## src/rtl/tt_check_pkg.sv

```systemverilog
// Shared types and constants for the truth table checker.
// Imported by the checker top and its settle timer.
package tt_check_pkg;

  typedef enum logic [1:0] {
    IDLE,
    DRIVE,
    SAMPLE,
    DONE
  } state_t;

  localparam int SETTLE_W = 4;

  function automatic int vec_count(input int n);
    return 1 << n;
  endfunction

endpackage

```

## src/rtl/tt_settle_timer.sv

```systemverilog
// Down-counter that holds each stimulus vector for a settle interval.
// Loads on request, counts down to zero and then stays there.
module tt_settle_timer
  import tt_check_pkg::*;
(
  input  logic                clk,
  input  logic                rst,
  input  logic                load,
  input  logic [SETTLE_W-1:0] load_val,
  input  logic                dec,
  output logic                zero
);

  logic [SETTLE_W-1:0] cnt;

  always_ff @(posedge clk or posedge rst) begin
    if (rst) begin
      cnt <= '0;
    end else if (load) begin
      cnt <= load_val;
    end else if (dec && cnt != '0) begin
      cnt <= cnt - 1'b1;
    end
  end

  assign zero = (cnt == '0);

endmodule

```

## config.mk

```make
export PLATFORM = ihp-sg13g2
export DESIGN_NAME = tt_settle_timer
export DESIGN_NICKNAME = d
export VERILOG_FILES = /design/src/rtl/tt_check_pkg.sv /design/src/rtl/tt_settle_timer.sv
export SDC_FILE = /design/constraint.sdc
export NUM_CORES = 1
export LEC_CHECK = 0
export BUFFER_PORTS_ARGS = -buffer_cell sg13g2_buf_2
export CAP_MARGIN = 15
export CORE_AREA = 20 20 83 86
export CTS_BUF_LIST = sg13g2_buf_16
export DETAILED_ROUTE_END_ITERATION = 6
export DIE_AREA = 0 0 103 106
export GPL_ROUTABILITY_DRIVEN = 1
export PLACE_DENSITY = 0.3
export SLEW_MARGIN = 20
export SYNTH_ARGS = -nofsm -noshare
export SYNTH_HDL_FRONTEND = slang
export SYNTH_SLANG_ARGS = --single-unit
```

## constraint.sdc

```tcl
create_clock -name clk -period 1.8 [get_ports clk]
set_input_delay 0.36 -clock clk [delete_from_list [all_inputs] [get_ports clk]]
set_output_delay 0.36 -clock clk [all_outputs]
set_load 0.005 [all_outputs]
```

==> metrics.txt, run 1 <==
run status complete, no violations; power per standard cell area 712.4 nW/µm²; CP Class register to primary output; aggregate routed wire length 861 µm; clock latency reported for the late side of the worst-skew pair 0.12 ns; Synth Register Bits 4; HPWL after detailed placement 721.1 µm; worst setup path startpoint cnt[1]$_DFFE_PP0P_; pin count of the biggest net entering global routing 8; peak supply drop 0.0007996 V; register clock-pin slew on the reported worst setup and hold paths 0.02 ns; area of all placed cells without fillers 631.4 µm²; htree depth 1; hold endpoint cnt[3]$_DFFE_PP0P_; count of standard-cell rows 16; Yosys warning count 1; Reg-to-Reg End cnt[0]$_DFFE_PP0P_; register-to-register setup slack 1.07 ns; final weighted congestion in routability-driven placement 0.4699; well tap count 0; grt total ovfl 0; Antenna Nets Post-Route 0; TritonCTS clock tree built; final cell count without fillers 39; routed wire length per instance 22.08 µm; max-fanout violation count 0; maximum fanout along the worst path 6; count of filler cells inserted in the layout 278; floorplan die height 106 µm; number of antenna violations at the first check in global routing 0; Lkg Pwr 200.1 nW; most flop-heavy register cnt; Global Route Usage Sum 1.300%; Synth-to-Final Area Change 51.96%; kind of start point of the critical path register; max-slew violations 0; worst hold-check path type register to register; Post-CTS Setup Inserts 0; Net Count, Synth 35; launch instance of the worst register-to-register path cnt[1]$_DFFE_PP0P_; crit end category primary output; endpoint required time on the critical path 1.44 ns; cts bufs inserted 3; total inserted antenna cells 0; setup repair after global routing missed its margin false; most common cell after layout, fill and taps aside sg13g2_buf_2; CP Data Arrival Time 0.72 ns; post-route worst setup slack 0.7245 ns; count of hold buffers inserted by post-cts repair 0; area fraction of the dominant cell type after synthesis 47.17%; DR iter-0 viols 6; Resized cells post-CTS 0; top achievable clock speed 929.8 MHz; max capacitance violation total 0; count of unresolved DRC violations after routing 0; leading cell types in the layout, fill and taps excluded 8 x sg13g2_buf_2, 4 x sg13g2_dfrbpq_1; fraction of final layout cells with drive strength greater than 1 33.33%; area of the die 10920 µm²; largest cells by area after synthesis sg13g2_dfrbpq_1 47%, sg13g2_or4_1 7.0%, sg13g2_nor2b_1 6.6%; Nets 49; hold-critical path depth 2; detailed-routing iteration count for the pre-antenna-repair pass 2; worst hold start cnt[3]$_DFFE_PP0P_; final cycle utilization of the critical path 59.75%; Die Span X 103 µm; part of the Yosys area used for sequential elements 47.17%; Cells after DPL 36; mean cell area of the mapped netlist 15.39 µm²; vias per std cell 5.051; Total Negative Setup Slacks 0 ns; Max-slew headroom 95.34%; cells on worst reg2reg path 3; Cell variety after synth 14; largest registers cnt x4; power consumption 449.8 µW; clock root cell sg13g2_buf_16; flip-flop count of the largest register after layout 4; clk buf depth 2; core region area 3774 µm²; Final Hold Violating Endpoints 0; pre-CTS setup slack 0.8550 ns; CTS sink cnt 4; placed inst area 495.3 µm²; combined area of all synthesized cells 415.5 µm²; final worst clock skew 0.0006428 ns; via count of the first global-routing pass 227; pin slew with the least headroom to its limit 0.1168 ns; Synth Instances 27; first-pass GRT wire length 1.346 mm; number of vias in the routed layout 197; number of buffer cells added on primary ports 8; Final Critical Period 1.075 ns; io pins 9; cell taking the most area after synthesis sg13g2_dfrbpq_1; effective utilization at floorplan 11.01%; Final setup viols 0
[final cells by class]
type | instances | area, µm² | share of cell area [%]
Inverter | 3 | 16.33 | 2.586
Clock buffer | 3 | 136.1 | 21.55
Timing Repair Buffer | 9 | 79.83 | 12.64
Multi-Input combinational cell | 20 | 203.2 | 32.18
Sequential cell | 4 | 196.0 | 31.03
[layer usage]
| layer | wire, µm | global-route usage [%] | vias to the layer above |
|---|---|---|---|
| Metal2 | 500 | 3.356 | 75 |
| Metal5 | 0 | 0 | - |
| Metal1 | - | - | 122 |
| Metal4 | 0 | 0 | 0 |
| Metal3 | 361 | 2.041 | 0 |
[Yosys cell counts, drive strengths merged]
| cell | count |
|---|---|
| a22oi | 1 |
| dfrbpq | 4 |
| or4 | 2 |
| nand3b | 1 |
| a21oi | 2 |
| nor2b | 3 |
| nor3 | 1 |
| inv | 3 |
| nand3 | 1 |
| o21ai | 3 |
| nand2 | 3 |
| nand2b | 3 |
[worst max-delay path, stage by stage, from the launching register on]
cell and delay [ns]:
sg13g2_dfrbpq_1 0.22, sg13g2_or4_1 0.26, sg13g2_inv_1 0.05, sg13g2_buf_2 0.07
[worst max path at each step]
stage / endpoint / slack [ns]
after floorplan: zero / 0.97
after global placement: zero / 0.84
after detailed placement: zero / 0.86
after CTS: zero / 0.72
after global routing: zero / 0.69
final: zero / 0.72
[cell families after synthesis]
group | after synthesis | share of synthesized area [%]
AND/OR/NAND/NOR | 14 | 34.06
AO/OA/AOI/OAI | 6 | 14.84
flip-flops | 4 | 47.17
buffers and inverters | 3 | 3.930
[power breakdown]
part           switching (mW)  internal [mW]
combinational          0.0113         0.0158
clock                  0.0451          0.241
sequential            0.00595          0.130
[stage by stage]
stage               utilization (%)  hold WS [ns]
floorplan                         -        0.2851
global placement              13.13        0.3385
detailed placement            13.13        0.3049
CTS                           16.73        0.3096
global route                  16.73        0.3232
finish                        16.73        0.3077
Note: power is estimated with default switching activity, not from simulation.
==> run 2: changes to the inputs <==
==> constraint.sdc (replaced) <==
create_clock -name clk -period 0.9 [get_ports clk]
set_input_delay 0.18 -clock clk [delete_from_list [all_inputs] [get_ports clk]]
set_output_delay 0.18 -clock clk [all_outputs]
set_load 0.005 [all_outputs]
==> metrics.txt, run 2 (synthesis gave the netlist of run 1 again) <==
most flop-heavy register cnt (unchanged); TritonCTS clock tree built (unchanged); clock latency reported for the late side of the worst-skew pair 0.12 ns (about the same); clk buf depth 2 (unchanged); global routing's busiest layer Metal2 (unchanged); via count of the first global-routing pass 242 (was 227); cells on worst reg2reg path 3 (unchanged); count of unresolved DRC violations after routing 0 (unchanged); pin slew with the least headroom to its limit 0.1212 ns (was 0.1168 ns); worst setup path startpoint cnt[2]$_DFFE_PP0P_ (was cnt[1]$_DFFE_PP0P_); register clock-pin slew on the reported worst setup and hold paths 0.02 ns (about the same); Lkg Pwr 198.2 nW (was 200.1 nW); final cycle utilization of the critical path 94.77%; DR iter-0 viols 6 (unchanged); Reg-to-Reg End cnt[0]$_DFFE_PP0P_ (unchanged); floorplan die height 106 µm (unchanged); Antenna Nets Post-Route 0 (unchanged); Cells after DPL 37 (was 36); count of standard-cell rows 16 (unchanged); number of buffer cells added on primary ports 8 (unchanged); pin count of the biggest net entering global routing 7 (was 8); total inserted antenna cells 0 (unchanged); maximum fanout along the worst path 4 (was 6); count of hold buffers inserted by post-cts repair 0 (unchanged); flip-flop count of the largest register after layout 4 (unchanged); final worst clock skew 0.0009773 ns (was 0.0006428 ns); pre-CTS setup slack 0.1610 ns (was 0.8550 ns); worst hold-check path type input pin to register (was register to register); Resized cells post-CTS 0 (unchanged); HPWL after detailed placement 790 µm (was 721.1 µm); end point of the critical path zero (unchanged); routed wire length per instance 23.45 µm (was 22.08 µm); CP Data Arrival Time 0.67 ns (was 0.72 ns); crit end category primary output (unchanged); kind of start point of the critical path register (unchanged); core region area 3774 µm² (unchanged); well tap count 0 (unchanged); final weighted congestion in routability-driven placement 0.4706 (was 0.4699); number of antenna violations at the first check in global routing 0 (unchanged); power per standard cell area 1421 nW/µm² (was 712.4 nW/µm²); Metal3 track demand over resource 2.436% (was 2.041%); top achievable clock speed 1172 MHz; cts bufs inserted 3 (unchanged); Post-CTS Setup Inserts 0 (unchanged); effective utilization at floorplan 11.01% (unchanged); Total Negative Setup Slacks 0 ns (unchanged); count of filler cells inserted in the layout 287 (was 278); endpoint required time on the critical path 0.72 ns (was 1.44 ns); worst slack on hold paths 0.2388 ns (was 0.3077 ns); most common cell after layout, fill and taps aside sg13g2_buf_2 (unchanged); Nets 50 (was 49); fraction of final layout cells with drive strength greater than 1 32.50% (was 33.33%); peak supply drop 0.002465 V (was 0.0007996 V); Metal4 demand-to-capacity share in global routing 0% (unchanged); max-fanout violation count 0 (unchanged); launch instance of the worst register-to-register path cnt[2]$_DFFE_PP0P_ (was cnt[1]$_DFFE_PP0P_); aggregate routed wire length 938 µm (was 861 µm); final cell count without fillers 40 (was 39); first-pass GRT wire length 1.440 mm (was 1.346 mm); detailed-routing iteration count for the pre-antenna-repair pass 2 (unchanged); leading cell types in the layout, fill and taps excluded 8 x sg13g2_buf_2, 4 x sg13g2_dfrbpq_1 (unchanged); Global Route Usage Sum 1.397% (was 1.300%); CP Class register to primary output (unchanged); Util after Layout 16.92% (was 16.73%); setup repair after global routing missed its margin false (unchanged); run status complete, no violations (unchanged); max capacitance violation total 0 (unchanged); max-slew violations 0 (unchanged); htree depth 1 (unchanged); register-to-register setup slack 0.21 ns (was 1.07 ns); number of vias in the routed layout 210 (was 197); largest registers cnt x4 (unchanged); Global Route Metal2 Usage 3.264% (was 3.356%); io pins 9 (unchanged); Die Span X 103 µm (unchanged); Final Critical Period 0.8529 ns; grt total ovfl 0 (unchanged); Final setup viols 0 (unchanged); clock root cell sg13g2_buf_16 (unchanged); Max-slew headroom 95.17% (was 95.34%); Synth-to-Final Area Change 53.71% (was 51.96%); area of the die 10920 µm² (unchanged); vias per std cell 5.250 (was 5.051); post-route worst setup slack 0.04711 ns (was 0.7245 ns); CTS sink cnt 4 (unchanged); Final Hold Violating Endpoints 0 (unchanged)
run 2: cell types whose count changed in the layout (fill, tap and decap cells not counted), sizes merged:
cell,delta
buf,+1
run 2: layer usage:
layer	share of wire [%]	wire, µm
Metal2	51	481
Metal3	49	457
Metal4	0	0
Metal5	0	0
run 2: power by group:
part / switching, mW / internal (mW)
Combinational: 0.0278 / 0.0333
Clock: 0.0949 / 0.483
Sequential: 0.00863 / 0.260
run 2: final cells by class:
type,count,area [µm²],share of cell area (%)
multi-input cells,20,203.2,31.82
flip-flops and latches,4,196.0,30.68
clock buffers,3,136.1,21.31
repair buffers,10,87.09,13.64
inverters,3,16.33,2.557
run 2: critical path: stages (launching register included):
cell and delay, ns:
sg13g2_dfrbpq_1 0.19, sg13g2_or4_1 0.25, sg13g2_inv_1 0.05, sg13g2_buf_2 0.07
run 2: how the worst min path moves through the flow:
stage | end | depth (start not counted) | slack (ns) | start
after CTS | cnt[3]$_DFFE_PP0P_ | 3 | 0.23 | load_val[3]
final | cnt[0]$_DFFE_PP0P_ | 3 | 0.24 | load_val[0]
after global placement | cnt[3]$_DFFE_PP0P_ | 2 | 0.31 | cnt[3]$_DFFE_PP0P_
after floorplan | cnt[1]$_DFFE_PP0P_ | 1 | 0.26 | load
after detailed placement | cnt[3]$_DFFE_PP0P_ | 2 | 0.32 | cnt[3]$_DFFE_PP0P_
after global routing | cnt[3]$_DFFE_PP0P_ | 3 | 0.25 | load_val[3]
run 2: metrics by stage:
step / power [mW] / instance area (µm²)
after floorplan: 0.3034 / 415.5
after global placement: 0.3338 / 502.6
after detailed placement: 0.3315 / 502.6
after CTS: 0.9129 / 638.7
after global routing: 0.9325 / 638.7
final: 0.9075 / 638.7
==> run 3: changes to the inputs <==
==> constraint.sdc (replaced) <==
create_clock -name clk -period 1.1 [get_ports clk]
set_input_delay 0.22 -clock clk [delete_from_list [all_inputs] [get_ports clk]]
set_output_delay 0.22 -clock clk [all_outputs]
set_load 0.005 [all_outputs]
==> metrics.txt, run 3 (synthesis gave the netlist of run 1 again) <==
count of filler cells inserted in the layout 287 (unchanged); endpoint required time on the critical path 0.88 ns (was 0.72 ns); max-fanout violation count 0 (unchanged); TritonCTS clock tree built (unchanged); clk buf depth 2 (unchanged); detailed-routing iteration count for the pre-antenna-repair pass 2 (unchanged); well tap count 0 (unchanged); vias per std cell 5.231 (was 5.250); maximum fanout along the worst path 6 (was 4); Final Hold Violating Endpoints 0 (unchanged); Synth-to-Final Area Change 51.96% (was 53.71%); count of standard-cell rows 16 (unchanged); htree depth 1 (unchanged); effective utilization at floorplan 11.01% (unchanged); worst slack on hold paths 0.2728 ns (was 0.2388 ns); number of antenna violations at the first check in global routing 0 (unchanged); most flop-heavy register cnt (unchanged); pin slew with the least headroom to its limit 0.1152 ns (was 0.1212 ns); Post-CTS Setup Inserts 0 (unchanged); area of the die 10920 µm² (unchanged); Antenna Nets Post-Route 0 (unchanged); CP Data Arrival Time 0.70 ns (was 0.67 ns); first-pass GRT wire length 1.454 mm (was 1.440 mm); worst hold-check path type input pin to register (unchanged); final worst clock skew 0.0003598 ns (was 0.0009773 ns); Max-slew headroom 95.40% (was 95.17%); routed wire length per instance 22.74 µm (was 23.45 µm); number of vias in the routed layout 204 (was 210); fraction of final layout cells with drive strength greater than 1 33.33% (was 32.50%); setup repair after global routing missed its margin false (unchanged); peak supply drop 0.004231 V (was 0.002465 V); HPWL after detailed placement 768.4 µm (was 790 µm); Die Span X 103 µm (unchanged); most common cell after layout, fill and taps aside sg13g2_buf_2 (unchanged); io pins 9 (unchanged); final weighted congestion in routability-driven placement 0.4711 (was 0.4706); worst path buffer plus inverter count 2 (unchanged); power per standard cell area 1163 nW/µm² (was 1421 nW/µm²); clock latency reported for the late side of the worst-skew pair 0.11 ns (was 0.12 ns); DR WL Metal3 412 µm (was 457 µm); Metal4 Wirelength 0 µm (unchanged); Metal2 wire length 474 µm (was 481 µm); grt total ovfl 0 (unchanged); Final setup viols 0 (unchanged); Resized cells post-CTS 0 (unchanged); max capacitance violation total 0 (unchanged); via count of the first global-routing pass 244 (was 242); top achievable clock speed 1084 MHz; largest stage delay on the critical path 0.26 ns (was 0.25 ns); total inserted antenna cells 0 (unchanged); register clock-pin slew on the reported worst setup and hold paths 0.02 ns (about the same); CTS sink cnt 4 (unchanged); DR iter-0 viols 11 (was 6); count of hold buffers inserted by post-cts repair 0 (unchanged); library cell contributing the largest single delay on the critical path sg13g2_or4_1 (unchanged); leading cell types in the layout, fill and taps excluded 8 x sg13g2_buf_2, 4 x sg13g2_dfrbpq_1 (unchanged); count of unresolved DRC violations after routing 0 (unchanged); max-slew violations 0 (unchanged); Final Critical Period 0.9225 ns; final cycle utilization of the critical path 83.86%; kind of start point of the critical path register (unchanged); clock root cell sg13g2_buf_16 (unchanged); core region area 3774 µm² (unchanged); number of buffer cells added on primary ports 8 (unchanged); CP Cell Sequence or4_1 -> inv_1 -> buf_2 (unchanged); Total Negative Setup Slacks 0 ns (unchanged); power consumption 734.3 µW (was 907.4 µW); Global Route Usage Sum 1.387% (was 1.397%); aggregate routed wire length 887 µm (was 938 µm); cts bufs inserted 3 (unchanged); pin count of the biggest net entering global routing 7 (unchanged); flip-flop count of the largest register after layout 4 (unchanged); Lkg Pwr 198.9 nW (was 198.2 nW); Nets 49 (was 50); run status complete, no violations (unchanged); cell family with most CP delay simple AND/OR/NAND/NOR gates (unchanged); top routing layer in use Metal3 (unchanged); crit end category primary output (unchanged); floorplan die height 106 µm (unchanged); largest registers cnt x4 (unchanged); CP Class register to primary output (unchanged)
==> run 3: cell count changes in the layout (fill, tap and decap cells not counted) <==
cell,delta
sg13g2_buf_1,-1
==> run 3: path summary, 6_finish.rpt <==
kind                                    start            endpoint  slack (ns)  cells past startpoint
max                        cnt[1]$_DFFE_PP0P_                zero        0.18                      3
max in group asynchronous                 rst  cnt[1]$_DFFE_PP0P_        0.69                      2
min in group asynchronous                 rst  cnt[0]$_DFFE_PP0P_        0.39                      2
max reg2reg                cnt[1]$_DFFE_PP0P_  cnt[0]$_DFFE_PP0P_        0.38                      3
min                               load_val[0]  cnt[0]$_DFFE_PP0P_        0.27                      3
min reg2reg                cnt[3]$_DFFE_PP0P_  cnt[3]$_DFFE_PP0P_        0.32                      2
==> run 3: routing by layer <==
metal,vias to the layer above,global-route usage (%)
Metal1,120,-
Metal2,84,3.034
Metal5,-,0
Metal4,0,0
Metal3,0,2.567
==> run 3: worst min-delay path: stages <==
cell and delay, ns:
sg13g2_buf_2 0.06, sg13g2_nand2_1 0.04, sg13g2_o21ai_1 0.04
==> run 3: area by class of cell <==
cell class	count	area [µm²]	area share, %
multi-input combinational	20	203.2	32.18
sequential	4	196.0	31.03
clock buffer	3	136.1	21.55
timing repair buffer	9	79.83	12.64
inverter	3	16.33	2.586
==> run 3: stage by stage <==
step / util, % / std cells / instance area [µm²] / setup WS (ns)
finish: 16.73 / 39 / 631.4 / 0.1775
global placement: 13.13 / 36 / 495.3 / 0.2966
floorplan: - / 27 / 415.5 / 0.4079
CTS: 16.73 / 39 / 631.4 / 0.1694
detailed placement: 13.13 / 36 / 495.3 / 0.2959
global route: 16.73 / 39 / 631.4 / 0.1321
==> run 3: power breakdown <==
group | total (mW) | switching [mW] | internal, mW
clock network | 0.467 | 0.0719 | 0.395
registers | 0.223 | 0.00992 | 0.213
logic | 0.0447 | 0.0187 | 0.0259
total | 0.734 | 0.101 | 0.634
